$ cat config.mk
export PLATFORM = ihp-sg13g2
export DESIGN_NAME = cordic_multimode
export DESIGN_NICKNAME = d
export VERILOG_FILES = /design/src/rtl/cordic_pkg.sv /design/src/rtl/cordic_sat.sv /design/src/rtl/cordic_multimode.sv
export SDC_FILE = /design/constraint.sdc
export NUM_CORES = 1
export LEC_CHECK = 0
export BUFFER_PORTS_ARGS = -buffer_cell sg13g2_buf_2
export CAP_MARGIN = 10
export CELL_PAD_IN_SITES_DETAIL_PLACEMENT = 0
export CELL_PAD_IN_SITES_GLOBAL_PLACEMENT = 1
export CORE_ASPECT_RATIO = 1.1
export CORE_UTILIZATION = 35
export DETAILED_ROUTE_END_ITERATION = 10
export PLACE_DENSITY = 0.59
export SYNTH_ARGS = -nofsm -noshare
export SYNTH_HDL_FRONTEND = slang
export SYNTH_HIERARCHICAL = 1
export SYNTH_SLANG_ARGS = --single-unit
$ cat constraint.sdc
create_clock -name clk -period 10.7 [get_ports clk]
set_input_delay 1.605 -clock clk [delete_from_list [all_inputs] [get_ports clk]]
set_output_delay 1.605 -clock clk [all_outputs]
set_load 0.05 [all_outputs]
$ cat src/rtl/cordic_pkg.sv
// Shared constants for the multimode CORDIC engine.
// Holds the arctangent table, the inverse CORDIC gain, the pi constants,
// the mode encodings and the FSM state encoding. Every constant is stored
// at high precision and rescaled to the engine's fractional width by the
// engine itself.
package cordic_pkg;

    // atan(2^-i) in Q2.30, i = 0..31
    localparam logic [31:0] ATAN_Q30 [32] = '{
        32'd843314857, 32'd497837829, 32'd263043837, 32'd133525159,
        32'd67021687,  32'd33543516,  32'd16775851,  32'd8388437,
        32'd4194283,   32'd2097149,   32'd1048576,   32'd524288,
        32'd262144,    32'd131072,    32'd65536,     32'd32768,
        32'd16384,     32'd8192,      32'd4096,      32'd2048,
        32'd1024,      32'd512,       32'd256,       32'd128,
        32'd64,        32'd32,        32'd16,        32'd8,
        32'd4,         32'd2,         32'd1,         32'd1
    };

    // 1/K = 0.6072529350 in Q2.30
    localparam logic [31:0] KINV_Q30    = 32'd652032874;
    // pi and pi/2 in Q3.29
    localparam logic [31:0] PI_Q29      = 32'd1686629713;
    localparam logic [31:0] HALF_PI_Q29 = 32'd843314857;

    localparam logic MODE_ROT = 1'b0;
    localparam logic MODE_VEC = 1'b1;

    typedef enum logic [2:0] {
        ST_IDLE  = 3'd0,
        ST_PRE   = 3'd1,
        ST_ITER  = 3'd2,
        ST_SCALE = 3'd3,
        ST_OUT   = 3'd4
    } cordic_state_t;

endpackage

$ cat src/rtl/cordic_sat.sv
// Signed saturator: narrows an IW-bit two's complement value to OW bits.
// Ports:
//   din  - wide signed input
//   dout - narrowed value, clipped to [-2^(OW-1), 2^(OW-1)-1]
//   clip - high when din did not fit and dout was clipped
module cordic_sat
    import cordic_pkg::*;
#(
    parameter int IW = 18,
    parameter int OW = 16
) (
    input  logic signed [IW-1:0] din,
    output logic signed [OW-1:0] dout,
    output logic                 clip
);

    localparam logic signed [OW-1:0] MAX_V = {1'b0, {(OW-1){1'b1}}};
    localparam logic signed [OW-1:0] MIN_V = {1'b1, {(OW-1){1'b0}}};

    always_comb begin
        // The value fits when every bit above the output sign bit equals the sign.
        clip = (din[IW-1:OW-1] != {(IW-OW+1){din[IW-1]}});
        if (clip) begin
            dout = din[IW-1] ? MIN_V : MAX_V;
        end else begin
            dout = din[OW-1:0];
        end
    end

endmodule

$ cat src/rtl/cordic_multimode.sv
// Iterative CORDIC engine: rotation mode rotates (x,y) by z, vectoring mode
// returns magnitude and atan2(y,x). A quadrant pre-rotation extends coverage
// to the full [-pi, pi) range; optional 1/K gain compensation; saturating
// outputs. One operation in flight, valid/ready on both sides.
// Ports:
//   clk, rst_n              - clock, asynchronous active-low reset
//   in_valid/in_ready       - operand handshake (ready only while idle)
//   in_mode                 - 0 rotation, 1 vectoring
//   in_x/in_y/in_z          - signed fixed-point operands, FL fractional bits
//   out_valid/out_ready     - result handshake, result held until accepted
//   out_x/out_y/out_z       - results (x', y', residual z / magnitude, ~0, angle)
//   out_sat                 - at least one result was clipped
module cordic_multimode
    import cordic_pkg::*;
#(
    parameter int WL        = 16,
    parameter int FL        = 13,
    parameter int N_ITER    = 15,
    parameter int GUARD     = 2,
    parameter int COMP_GAIN = 1
) (
    input  logic                 clk,
    input  logic                 rst_n,
    input  logic                 in_valid,
    output logic                 in_ready,
    input  logic                 in_mode,
    input  logic signed [WL-1:0] in_x,
    input  logic signed [WL-1:0] in_y,
    input  logic signed [WL-1:0] in_z,
    output logic                 out_valid,
    input  logic                 out_ready,
    output logic signed [WL-1:0] out_x,
    output logic signed [WL-1:0] out_y,
    output logic signed [WL-1:0] out_z,
    output logic                 out_sat
);

    localparam int IW = WL + GUARD;
    localparam int PW = 2 * IW;
    localparam int CW = 5;

    // Rescale a high-precision constant by sh bits, rounding half-up.
    function automatic logic signed [IW-1:0] round_const(input logic [31:0] q, input int sh);
        logic [32:0] t;
        t = {1'b0, q} + (33'd1 << (sh - 1));
        t = t >> sh;
        return $signed(t[IW-1:0]);
    endfunction

    // Drop FL fractional bits of a gain product, rounding half-up.
    function automatic logic signed [IW-1:0] round_prod(input logic signed [PW-1:0] p);
        logic signed [PW-1:0] half;
        logic signed [PW-1:0] t;
        half        = '0;
        half[FL-1]  = 1'b1;
        t           = (p + half) >>> FL;
        return $signed(t[IW-1:0]);
    endfunction

    function automatic logic signed [IW-1:0] sext(input logic signed [WL-1:0] v);
        return {{GUARD{v[WL-1]}}, v};
    endfunction

    localparam logic signed [IW-1:0] HALF_PI_FL = round_const(HALF_PI_Q29, 29 - FL);
    localparam logic signed [IW-1:0] KINV_FL    = round_const(KINV_Q30, 30 - FL);

    cordic_state_t        state;
    logic                 mode;
    logic [CW-1:0]        cnt;
    logic signed [IW-1:0] x_r, y_r, z_r;
    logic signed [IW-1:0] x_nx, y_nx, z_nx;
    logic signed [IW-1:0] xs, ys, atan_i;
    logic signed [PW-1:0] px, py;
    logic signed [WL-1:0] sx, sy, sz;
    logic                 cx, cy, cz;
    logic                 capture, last_iter, load_out, d_pos;

    assign capture   = (state == ST_IDLE) && in_valid && in_ready;
    assign last_iter = (state == ST_ITER) && (cnt == CW'(N_ITER - 1));
    // Results are registered on the edge that produces the final x/y/z,
    // so the saturators see next-state values rather than the accumulators.
    assign load_out  = (COMP_GAIN != 0) ? (state == ST_SCALE) : last_iter;
    assign atan_i    = round_const(ATAN_Q30[cnt], 30 - FL);
    assign px        = PW'(x_r) * PW'(KINV_FL);
    assign py        = PW'(y_r) * PW'(KINV_FL);

    always_comb begin
        x_nx  = x_r;
        y_nx  = y_r;
        z_nx  = z_r;
        d_pos = 1'b0;
        xs    = x_r >>> cnt;
        ys    = y_r >>> cnt;
        case (state)
            ST_IDLE: begin
                if (capture) begin
                    x_nx = sext(in_x);
                    y_nx = sext(in_y);
                    z_nx = (in_mode == MODE_VEC) ? '0 : sext(in_z);
                end
            end
            ST_PRE: begin
                if (mode == MODE_ROT) begin
                    if (z_r > HALF_PI_FL) begin
                        x_nx = -y_r;
                        y_nx = x_r;
                        z_nx = z_r - HALF_PI_FL;
                    end else if (z_r < -HALF_PI_FL) begin
                        x_nx = y_r;
                        y_nx = -x_r;
                        z_nx = z_r + HALF_PI_FL;
                    end
                end else if (x_r[IW-1]) begin
                    if (!y_r[IW-1]) begin
                        x_nx = y_r;
                        y_nx = -x_r;
                        z_nx = HALF_PI_FL;
                    end else begin
                        x_nx = -y_r;
                        y_nx = x_r;
                        z_nx = -HALF_PI_FL;
                    end
                end
            end
            ST_ITER: begin
                d_pos = (mode == MODE_ROT) ? !z_r[IW-1] : y_r[IW-1];
                if (d_pos) begin
                    x_nx = x_r - ys;
                    y_nx = y_r + xs;
                    z_nx = z_r - atan_i;
                end else begin
                    x_nx = x_r + ys;
                    y_nx = y_r - xs;
                    z_nx = z_r + atan_i;
                end
            end
            ST_SCALE: begin
                x_nx = round_prod(px);
                y_nx = round_prod(py);
            end
            default: ;
        endcase
    end

    cordic_sat #(.IW(IW), .OW(WL)) u_sat_x (.din(x_nx), .dout(sx), .clip(cx));
    cordic_sat #(.IW(IW), .OW(WL)) u_sat_y (.din(y_nx), .dout(sy), .clip(cy));
    cordic_sat #(.IW(IW), .OW(WL)) u_sat_z (.din(z_nx), .dout(sz), .clip(cz));

    // Accumulators carry no reset: they are always loaded at capture.
    always_ff @(posedge clk) begin
        x_r <= x_nx;
        y_r <= y_nx;
        z_r <= z_nx;
    end

    always_ff @(posedge clk or negedge rst_n) begin
        if (!rst_n) begin
            state     <= ST_IDLE;
            mode      <= MODE_ROT;
            cnt       <= '0;
            in_ready  <= 1'b1;
            out_valid <= 1'b0;
            out_x     <= '0;
            out_y     <= '0;
            out_z     <= '0;
            out_sat   <= 1'b0;
        end else begin
            case (state)
                ST_IDLE: begin
                    if (capture) begin
                        mode     <= in_mode;
                        in_ready <= 1'b0;
                        state    <= ST_PRE;
                    end
                end
                ST_PRE: begin
                    cnt   <= '0;
                    state <= ST_ITER;
                end
                ST_ITER: begin
                    if (last_iter) begin
                        cnt   <= '0;
                        state <= (COMP_GAIN != 0) ? ST_SCALE : ST_OUT;
                    end else begin
                        cnt <= cnt + 1'b1;
                    end
                end
                ST_SCALE: begin
                    state <= ST_OUT;
                end
                ST_OUT: begin
                    if (out_ready) begin
                        out_valid <= 1'b0;
                        in_ready  <= 1'b1;
                        state     <= ST_IDLE;
                    end
                end
                default: state <= ST_IDLE;
            endcase
            if (load_out) begin
                out_x     <= sx;
                out_y     <= sy;
                out_z     <= sz;
                out_sat   <= cx | cy | cz;
                out_valid <= 1'b1;
            end
        end
    end

endmodule

==> run metrics, run 1 <==
largest clock skew in the final design=0.01188 ns; global route hottest layer=Metal2; Critical Path RT=10.89 ns; Sum Neg Setup Slack=0 ns; number of cells traversed by the worst hold path=2; launch instance of the worst register-to-register path=cnt[0]$_DFFE_PN0P_; layout-stage area growth over the synthesis result=-0.2499%; final hold viol count=0; port bufs=103; largest net degree at the start of global routing=17; Metal4 layer usage reported by global route=0.1768%; first-iteration detailed-routing DRC count=2511; CTS clock-pin slew for the worst setup and hold paths=0.02 ns; count of distinct cell types in the synthesized netlist=44; first-pass GRT wire length=248.8 mm; placed cell count=4929; std cell rows=111; number of primary I/O pins=104; number of cells produced by synthesis=4935; Buffers & Inverters on Critical Path=7; hold slack final=0.2933 ns; core area=160700 sq um; Metal2 GRT Util=27.23%; number of clock sinks seen by CTS=114; total congestion overflow=0; type of the setup path with the least slack=flop to flop; cts repair resizes=0; fillcell total=11040; dominant synthesized flop cell=sg13g2_dfrbpq_1; Clock Latency Late Sink=0.31 ns; class of the worst hold path=flop to flop; fmax=182.6 MHz; final HPWL from detailed placement=141.2 mm; Final Wtd Congestion=0.5078; Max transition margin=54.77%; number of cell instances on the worst register-to-register path=31; final instance count without filler cells=4992; post-synth design cell area=56620 sq um; most common cell after layout, fill and taps aside=sg13g2_o21ai_1; top library cells by usage in the layout, fill and taps aside=sg13g2_o21ai_1 (678), sg13g2_xnor2_1 (509), sg13g2_buf_1 (483); FF-to-FF setup slack=5.22 ns; Setup WS post-layout=5.222 ns; Yosys reg bits=114; vertical die dimension=456.9 um; Via density=6.930; maximum fanout encountered on the critical timing path=7; Reg-to-Reg End=out_y[3]$_DFFE_PN0P_; kind of cell with the highest combined delay on the critical path=compound AO/OA/AOI/OAI gates; slowest stage cell, crit path=sg13g2_a221oi_1; number of max-capacitance violations reported=0; hold-fix buffers at CTS=0; final net count=5033; number of warning messages in the yosys log=6; DIE WIDTH=418.5 um; count of vias placed by the detailed router=34600; Global Route Metal3 Usage=18.23%; endpoint class of the critical path=flop; register area share after synthesis=9.864%; RSZ-0062 raised after global routing=no; Routed WL=169.6 mm; Worst path max stage delay=0.54 ns; Setup Viol. Count Final=0; pins over their fanout limit=1; Final min period=5.478 ns; worst slack, placed=5.266 ns; master cell of the clock root buffer=sg13g2_buf_16; run status=finished with violations; actual transition at the worst max-transition pin=1.134 ns; post-detailed-route count of antenna-violating nets=0; violated checks=max-fanout violations; Post CTS Setup Buffer Count=0; Total Die Area=191200 sq um; hold path startpoint=out_sat$_DFFE_PN0P_; routed wire length per instance=33.97 um; final worst-path cycle share=51.20%; via count of the first global-routing pass=33450; arrival time reported for the critical path endpoint=5.66 ns; # DRC=0; Worst setup SP type=flop; count of inserted antenna diode cells=0; Pins Over Slew Limit=0; TritonCTS clock tree=built; number of buffers created by CTS=49; antenna violations before repair=0; number of well taps=0; detailed-router iteration count before antenna repair=5; share of post-route cells with drive strength above 1=4.607%; maximum level of the CTS H-tree=5; end point of the most critical hold path=out_sat$_DFFE_PN0P_; Synth Area per Inst=11.47 sq um; initial cell density of the core=35.23%; maximum clock path buffer count=3; total routing resource utilization after global routing=11.20%
==> cell type report <==
cell class,instances,area (sq um),share of cell area [%]
Multi-Input combinational cell,4038,42990,76.11
Sequential cell,114,5585,9.888
Timing Repair Buffer,586,4440,7.861
Clock buffer,49,2223,3.935
Inverter,137,778.4,1.378
Tie cell,54,391.9,0.6939
Clock inverter,14,76.20,0.1349
==> worst register-to-register path, delay by kind of cell, from the launching register on <==
kind                   cells  stage delay [ns]
buffers and inverters      7             1.24
AO/OA/AOI/OAI             15             2.46
flip-flops                 1             0.22
multiplexers               3             0.58
AND/OR/NAND/NOR            4             0.50
XOR/XNOR                   2             0.34
==> routing by layer <==
metal	vias up	wire length (um)
Metal5	-	446
Metal1	17020	-
Metal2	16380	84100
Metal3	1157	76420
Metal4	42	8629
==> through the flow <==
stage,utilization (%),area (sq um)
after floorplan,-,57010
after global routing,35.14,56480
after CTS,35.14,56480
after global placement,33.71,54180
final,35.14,56480
after detailed placement,33.71,54180
==> worst max path at each step <==
stage | startpoint | to | cells after the start
5_1_grt | cnt[0]$_DFFE_PN0P_ | out_y[5]$_DFFE_PN0P_ | 31
3_3_place_gp | cnt[0]$_DFFE_PN0P_ | out_y[4]$_DFFE_PN0P_ | 31
6_report | cnt[0]$_DFFE_PN0P_ | out_y[3]$_DFFE_PN0P_ | 31
3_5_place_dp | cnt[0]$_DFFE_PN0P_ | out_y[3]$_DFFE_PN0P_ | 31
4_1_cts | cnt[0]$_DFFE_PN0P_ | out_y[3]$_DFFE_PN0P_ | 31
2_1_floorplan | cnt[0]$_DFFE_PN0P_ | out_sat$_DFFE_PN0P_ | 32
==> synthesized netlist by cell type (all sizes together) (114+ instances only) <==
cell | instances | area [sq um]
inv | 137 | 778.4
a21o | 120 | 1526
o21ai | 678 | 6151
nor2 | 427 | 3128
nand3 | 165 | 1497
nand2b | 154 | 1403
a221oi | 167 | 2424
nand2 | 464 | 3407
xor2 | 120 | 1742
nor3 | 128 | 1183
buf | 645 | 7265
a21oi | 433 | 4059
xnor2 | 509 | 7388
dfrbpq | 114 | 5585
mux2 | 127 | 2304
==> sequential cells by signal, summed over array words and instances, names as in the netlist <==
register and count:
state 3, out_y 16, out_valid 1, out_z 16, x_r 18, in_ready 1
mode 1, out_x 16, cnt 5, y_r 18, z_r 18, out_sat 1
==> cells by family (layout without fill, tap and decap cells) <==
family                    count (synthesis)  after routing  share of synthesized area, %
AOI/OAI and AO/OA                      1510           1510                         27.15
xor gates and xnor gates                629            629                         16.13
buffers and inverters                   782            786                         14.21
muxes                                   167            167                         6.762
and+or+nand+nor                        1732           1732                         25.88
DFF                                     114            114                         9.864
other                                     1             54                       0.01282
Power of run 1 is not shown: default switching activity piles up to over one toggle a cycle in this logic, so the estimate is an artifact.
==> run 2: changes to the inputs <==
Clock period 10.7 ns to 5.3 ns, I/O delays scaled along.
==> run 2 against run 1 <==
Die area unchanged. Hold slack better by 0.014 ns. Maximum frequency up 12%. Clock-buffer cell count unchanged. Register-to-register slack worse by 4.8 ns. The flow still finishes with violations (max-fanout violations). Sequential share of layout area down 0.098 points. Core utilization up 0.35 points.
==> run metrics, run 2 (same netlist as run 1, synthesis figures left out) <==
run status=finished with violations (unchanged); violated checks=max-fanout violations (unchanged); hold path startpoint=in_ready$_DFFE_PN1P_ (was out_sat$_DFFE_PN0P_); routed wire length per instance=33.86 um (was 33.97 um); Metal4 Routed Length=9.712 mm (was 8.629 mm); FF-to-FF setup slack=0.41 ns (was 5.22 ns); final worst-path cycle share=92.31% (was 51.20%); final hold viol count=0 (unchanged); Pins Over Slew Limit=0 (unchanged); Final min period=4.892 ns (was 5.478 ns); TritonCTS clock tree=built (unchanged); Via density=6.942 (was 6.930); Setup Viol. Count Final=0 (unchanged); share of post-route cells with drive strength above 1=5.183% (was 4.607%); final net count=5096 (was 5033); Max transition margin=66.23% (was 54.77%); RSZ-0062 raised after global routing=no (unchanged); via count of the first global-routing pass=33370 (was 33450); count of inserted antenna diode cells=0 (unchanged); slowest stage cell, crit path=sg13g2_buf_1 (was sg13g2_a221oi_1); first-pass GRT wire length=248.9 mm (was 248.8 mm); maximum level of the CTS H-tree=5 (unchanged); number of cell instances on the worst register-to-register path=30 (was 31); hold-fix buffers at CTS=0 (unchanged); largest net degree at the start of global routing=17 (unchanged); highest metal used=Metal5 (unchanged); number of max-capacitance violations reported=0 (unchanged); initial cell density of the core=35.23% (unchanged); type of the setup path with the least slack=flop to flop (unchanged); biggest registers after layout=x_r (18), y_r (18), z_r (18) (unchanged); number of cells traversed by the worst hold path=2 (unchanged); Worst path max stage delay=0.31 ns (was 0.54 ns); top library cells by usage in the layout, fill and taps aside=sg13g2_o21ai_1 (678), sg13g2_buf_1 (514), sg13g2_xnor2_1 (509) (was sg13g2_o21ai_1 (678), sg13g2_xnor2_1 (509), sg13g2_buf_1 (483)); most frequent cell on the critical path=sg13g2_o21ai_1; detailed-router iteration count before antenna repair=5 (unchanged); Clock Latency Late Sink=0.30 ns (was 0.31 ns); Total Die Area=191200 sq um (unchanged); final HPWL from detailed placement=142.7 mm (was 141.2 mm); Routed WL=171.2 mm (was 169.6 mm); first-iteration detailed-routing DRC count=2204 (was 2511); class of the worst hold path=flop to flop (unchanged); Critical Path RT=5.49 ns (was 10.89 ns); number of buffers created by CTS=49 (unchanged); number of well taps=0 (unchanged); Sum Neg Setup Slack=0 ns (unchanged); # DRC=0 (unchanged); number of clock sinks seen by CTS=114 (unchanged); std cell rows=111 (unchanged); wire length on Metal2=83.95 mm (was 84.10 mm); maximum clock path buffer count=3 (unchanged); arrival time reported for the critical path endpoint=5.08 ns (was 5.66 ns); core area=160700 sq um (unchanged); number of primary I/O pins=104 (unchanged); fmax=204.4 MHz (was 182.6 MHz); CTS clock-pin slew for the worst setup and hold paths=0.02 ns (about the same); end point of the most critical hold path=in_ready$_DFFE_PN1P_ (was out_sat$_DFFE_PN0P_); largest clock skew in the final design=0.01176 ns (was 0.01188 ns); layout-stage area growth over the synthesis result=0.7467% (was -0.2499%); DIE WIDTH=418.5 um (unchanged); vertical die dimension=456.9 um (unchanged); maximum fanout encountered on the critical timing path=8 (was 7); Worst setup SP type=flop (unchanged); antenna violations before repair=0 (unchanged); total congestion overflow=0 (unchanged); most common cell after layout, fill and taps aside=sg13g2_o21ai_1 (unchanged); port bufs=103 (unchanged); actual transition at the worst max-transition pin=0.8467 ns (was 1.134 ns); post-detailed-route count of antenna-violating nets=0 (unchanged); endpoint class of the critical path=flop (unchanged); count of vias placed by the detailed router=35090 (was 34600); total routing resource utilization after global routing=11.21% (was 11.20%); wire length on Metal3=77.15 mm (was 76.42 mm); master cell of the clock root buffer=sg13g2_buf_16 (unchanged); Reg-to-Reg End=out_x[13]$_DFFE_PN0P_ (was out_y[3]$_DFFE_PN0P_); Final Wtd Congestion=0.5510 (was 0.5078); launch instance of the worst register-to-register path=cnt[0]$_DFFE_PN0P_ (unchanged); pins over their fanout limit=1 (unchanged)
run 2: cell types whose count changed in the layout (fill, tap and decap cells not counted):
cell	change
sg13g2_buf_2	+28
sg13g2_buf_8	+3
sg13g2_buf_1	+31
sg13g2_buf_4	+1
run 2: critical path: cells and delay by family (launching register included):
family / cells / cell delay [ns]
mux: 4 / 0.65
flops: 1 / 0.26
simple gates: 5 / 0.61
xor+xnor: 1 / 0.18
compound gates: 15 / 2.06
buf+inv: 5 / 1.01
run 2: layer usage:
| metal | GRT usage [%] | vias to the layer above |
|---|---|---|
| Metal5 | 0 | - |
| Metal4 | 0.5129 | 37 |
| Metal3 | 18.26 | 1249 |
| Metal2 | 26.92 | 16670 |
| Metal1 | - | 17130 |
run 2: cell type report:
type / instances / area [sq um]
fillers: 11080 / 103700
multi-input cells: 4038 / 42990
flip-flops and latches: 114 / 5585
repair buffers: 649 / 5004
clock buffers: 49 / 2223
inverters: 137 / 778.4
tie cells: 54 / 391.9
clock inverters: 14 / 76.20
run 2: how the worst max path moves through the flow:
| stage | start | endpoint |
|---|---|---|
| 4_1_cts | cnt[0]$_DFFE_PN0P_ | out_y[11]$_DFFE_PN0P_ |
| 3_3_place_gp | cnt[0]$_DFFE_PN0P_ | out_y[6]$_DFFE_PN0P_ |
| 3_5_place_dp | cnt[0]$_DFFE_PN0P_ | out_y[5]$_DFFE_PN0P_ |
| 6_report | cnt[0]$_DFFE_PN0P_ | out_x[13]$_DFFE_PN0P_ |
| 2_1_floorplan | cnt[0]$_DFFE_PN0P_ | out_sat$_DFFE_PN0P_ |
| 5_1_grt | y_r[7]$_DFF_P_ | out_y[12]$_DFFE_PN0P_ |
run 2: what timing repair did:
action / 4_1_cts / 5_1_grt
setup buffers: 0 / 4
hold endpoints to repair: 0 / 0
setup endpoints to repair: 0 / 24
gates resized for setup: 0 / 0
run 2: through the flow:
step / worst slack (ns) / cell area (sq um) / cells / utilization, % / hold slack, ns
floorplan: 1.345 / 57010 / 4988 / - / 0.2859
global placement: 0.4924 / 54720 / 4988 / 34.04 / 0.2968
detailed placement: 0.3791 / 54720 / 4988 / 34.04 / 0.3002
CTS: 0.3841 / 57010 / 5051 / 35.47 / 0.3055
global route: 0.01835 / 57050 / 5055 / 35.50 / 0.3205
finish: 0.4077 / 57050 / 5055 / 35.50 / 0.3075
Power of run 2 is left out for the same reason.
==> run 3: changes to the inputs <==
Settings changed: ABC_AREA set to 1, PLACE_DENSITY 0.59 to 0.61.
==> run 3 against run 2 <==
The flow still finishes with violations (max-fanout violations). Global-route usage barely moved. Register-to-register slack improved by 0.17 ns. Via count fell by 21%. Final cell count fell by 11%. Maximum frequency rose by 3.6%. Worst setup slack improved by 0.17 ns. Sequential share of layout area rose by 1.9 points. Flip-flop and latch count did not move. Critical path depth rose by 2. Hold slack got worse by 0.0068 ns. First-iteration DRC count fell by 16%. Cell area fell by 16%. Critical path type unchanged. Largest cell class unchanged.
==> run metrics, run 3 <==
main area contributors after synthesis=sg13g2_nand2_1 (15%), sg13g2_xnor2_1 (14%), sg13g2_dfrbpq_1 (12%) (was sg13g2_xnor2_1 (13%), sg13g2_o21ai_1 (11%), sg13g2_dfrbpq_1 (9.9%)); pins over their fanout limit=1 (unchanged); biggest registers after layout=x_r (18), y_r (18), z_r (18) (unchanged); antenna violations before repair=0 (unchanged); post-detailed-route count of antenna-violating nets=0 (unchanged); Final Wtd Congestion=0.5389 (was 0.5510); total congestion overflow=0 (unchanged); Reg-to-Reg End=out_x[2]$_DFFE_PN0P_ (was out_x[13]$_DFFE_PN0P_); run status=finished with violations (unchanged); Yosys top cell area share=14.54% (was 13.05%); vertical die dimension=415.1 um (was 456.9 um); Synth Area per Inst=10.62 sq um (was 11.47 sq um); Clock Latency Late Sink=0.33 ns (was 0.30 ns); number of max-capacitance violations reported=0 (unchanged); Routed WL=137.7 mm (was 171.2 mm); top library cells by usage in the layout, fill and taps aside=sg13g2_nand2_1 (921), sg13g2_xnor2_1 (453), sg13g2_inv_1 (365) (was sg13g2_o21ai_1 (678), sg13g2_buf_1 (514), sg13g2_xnor2_1 (509)); master cell of the clock root buffer=sg13g2_buf_16 (unchanged); number of buffers created by CTS=49 (unchanged); first-pass GRT wire length=200.7 mm (was 248.9 mm); Via density=6.192 (was 6.942); Total Die Area=158000 sq um (was 191200 sq um); most frequent cell on the critical path=sg13g2_nand2_1 (was sg13g2_o21ai_1); most common cell after layout, fill and taps aside=sg13g2_nand2_1 (was sg13g2_o21ai_1); core area=130500 sq um (was 160700 sq um); routed wire length per instance=30.61 um (was 33.86 um); dominant synthesized flop cell=sg13g2_dfrbpq_1 (unchanged); count of distinct cell types in the synthesized netlist=36 (was 44); layout-stage area growth over the synthesis result=3.773% (was 0.7467%); kind of cell with the highest combined delay on the critical path=simple AND/OR/NAND/NOR gates (was compound AO/OA/AOI/OAI gates); Setup WS post-layout=0.5799 ns (was 0.4077 ns); first-iteration detailed-routing DRC count=1852 (was 2204); violated checks=max-fanout violations (unchanged); dominant cell type by area after synthesis=sg13g2_nand2_1 (was sg13g2_xnor2_1); final hold viol count=0 (unchanged); hold path startpoint=state[0]$_DFFE_PN0P_ (was in_ready$_DFFE_PN1P_); register area share after synthesis=12.15% (was 9.864%); # DRC=0 (unchanged); port bufs=103 (unchanged); Max transition margin=60.89% (was 66.23%); endpoint class of the critical path=flop (unchanged); class of the worst hold path=flop to flop (unchanged); total routing resource utilization after global routing=11.17% (was 11.21%); end point of the most critical hold path=state[0]$_DFFE_PN0P_ (was in_ready$_DFFE_PN1P_); slowest stage cell, crit path=sg13g2_dfrbpq_1 (was sg13g2_buf_1); final net count=4540 (was 5096); Worst path max stage delay=0.34 ns (was 0.31 ns); largest clock skew in the final design=0.04794 ns (was 0.01176 ns); TritonCTS clock tree=built (unchanged); arrival time reported for the critical path endpoint=4.89 ns (was 5.08 ns); actual transition at the worst max-transition pin=0.9805 ns (was 0.8467 ns); Sum Neg Setup Slack=0 ns (unchanged); number of cell instances on the worst register-to-register path=32 (was 30); maximum clock path buffer count=3 (unchanged); initial cell density of the core=35.24% (was 35.23%); RSZ-0062 raised after global routing=no (unchanged); final HPWL from detailed placement=118.8 mm (was 142.7 mm); Setup Viol. Count Final=0 (unchanged); maximum level of the CTS H-tree=5 (unchanged); share of post-route cells with drive strength above 1=9.580% (was 5.183%); number of clock sinks seen by CTS=114 (unchanged); CTS clock-pin slew for the worst setup and hold paths=0.02 ns (about the same); Final min period=4.720 ns (was 4.892 ns); Pins Over Slew Limit=0 (unchanged); type of the setup path with the least slack=flop to flop (unchanged); hold slack final=0.3007 ns (was 0.3075 ns); number of cells produced by synthesis=4331 (was 4935); post-synth design cell area=45980 sq um (was 56620 sq um); final core occ=36.57% (was 35.50%); maximum fanout encountered on the critical timing path=8 (unchanged); number of well taps=0 (unchanged); final worst-path cycle share=89.06% (was 92.31%); std cell rows=100 (was 111); most common cell in the netlist=sg13g2_nand2_1 (was sg13g2_o21ai_1); fmax=211.9 MHz (was 204.4 MHz); FF-to-FF setup slack=0.58 ns (was 0.41 ns); largest net degree at the start of global routing=17 (unchanged); number of primary I/O pins=104 (unchanged); commonest cells in the synthesized netlist=sg13g2_nand2_1 (921), sg13g2_xnor2_1 (453), sg13g2_nor2_1 (361) (was sg13g2_o21ai_1 (678), sg13g2_xnor2_1 (509), sg13g2_nand2_1 (453)); count of vias placed by the detailed router=27860 (was 35090); count of inserted antenna diode cells=0 (unchanged); number of warning messages in the yosys log=6 (unchanged); DIE WIDTH=380.6 um (was 418.5 um); Buffers & Inverters on Critical Path=5 (unchanged); launch instance of the worst register-to-register path=cnt[0]$_DFFE_PN0P_ (unchanged); via count of the first global-routing pass=27700 (was 33370); number of cells traversed by the worst hold path=1 (was 2); worst slack, placed=0.5036 ns (was 0.3791 ns); detailed-router iteration count before antenna repair=5 (unchanged); hold-fix buffers at CTS=0 (unchanged); Worst setup SP type=flop (unchanged); Yosys reg bits=114 (unchanged); Critical Path RT=5.47 ns (was 5.49 ns)
-- run 3: through the flow --
stage / area [sq um] / cells
after global placement: 45410 / 4436
after floorplan: 46360 / 4384
final: 47710 / 4499
after global routing: 47710 / 4499
after detailed placement: 45410 / 4436
after CTS: 47710 / 4499
-- run 3: worst max-delay path by stage --
stage,start,end,slack (ns),depth (start not counted)
floorplan,y_r[14]$_DFF_P_,out_sat$_DFFE_PN0P_,1.94,41
global placement,cnt[0]$_DFFE_PN0P_,out_x[2]$_DFFE_PN0P_,0.53,32
detailed placement,cnt[0]$_DFFE_PN0P_,out_x[2]$_DFFE_PN0P_,0.50,32
CTS,cnt[0]$_DFFE_PN0P_,out_x[2]$_DFFE_PN0P_,0.43,32
global route,cnt[1]$_DFFE_PN0P_,out_x[2]$_DFFE_PN0P_,0.06,33
finish,cnt[0]$_DFFE_PN0P_,out_x[2]$_DFFE_PN0P_,0.58,32
-- run 3: cell type report --
cell class | instances | area (sq um)
Timing Repair Buffer | 323 | 2538
Clock buffer | 49 | 2223
Sequential cell | 114 | 5585
Clock inverter | 14 | 76.20
Multi-Input combinational cell | 3540 | 34500
Fill cell | 9114 | 82750
Tie cell | 54 | 391.9
Inverter | 405 | 2393
-- run 3: routing by layer --
metal   vias up  track usage [%]  share of wire [%]  wire [um]
Metal1    14260                -                  -          -
Metal2    12760            24.97                 47      64540
Metal3      794            19.65                 48      65750
Metal4       37           0.3448                4.9       6815
Metal5        -          0.09978               0.43        591
-- run 3: logic make-up (layout without fill, tap and decap cells) --
kind of cell	count (synthesis)	in the layout	share of synthesized area, %
AOI/OAI and AO/OA	773	773	16.98
xor gates and xnor gates	525	525	16.58
buffers and inverters	676	791	12.79
DFF	114	114	12.15
muxes	49	49	1.934
other	1	54	0.01579
and+or+nand+nor	2193	2193	39.55
-- run 3: repair_timing --
| item | 4_1_cts | 5_1_grt |
|---|---|---|
| setup buffers | 0 | 0 |
| endpoints found under the setup margin | 0 | 9 |
| hold endpoints to repair | 0 | 0 |
| resized for setup | 0 | 2 |
Power of run 3 is left out for the same reason.
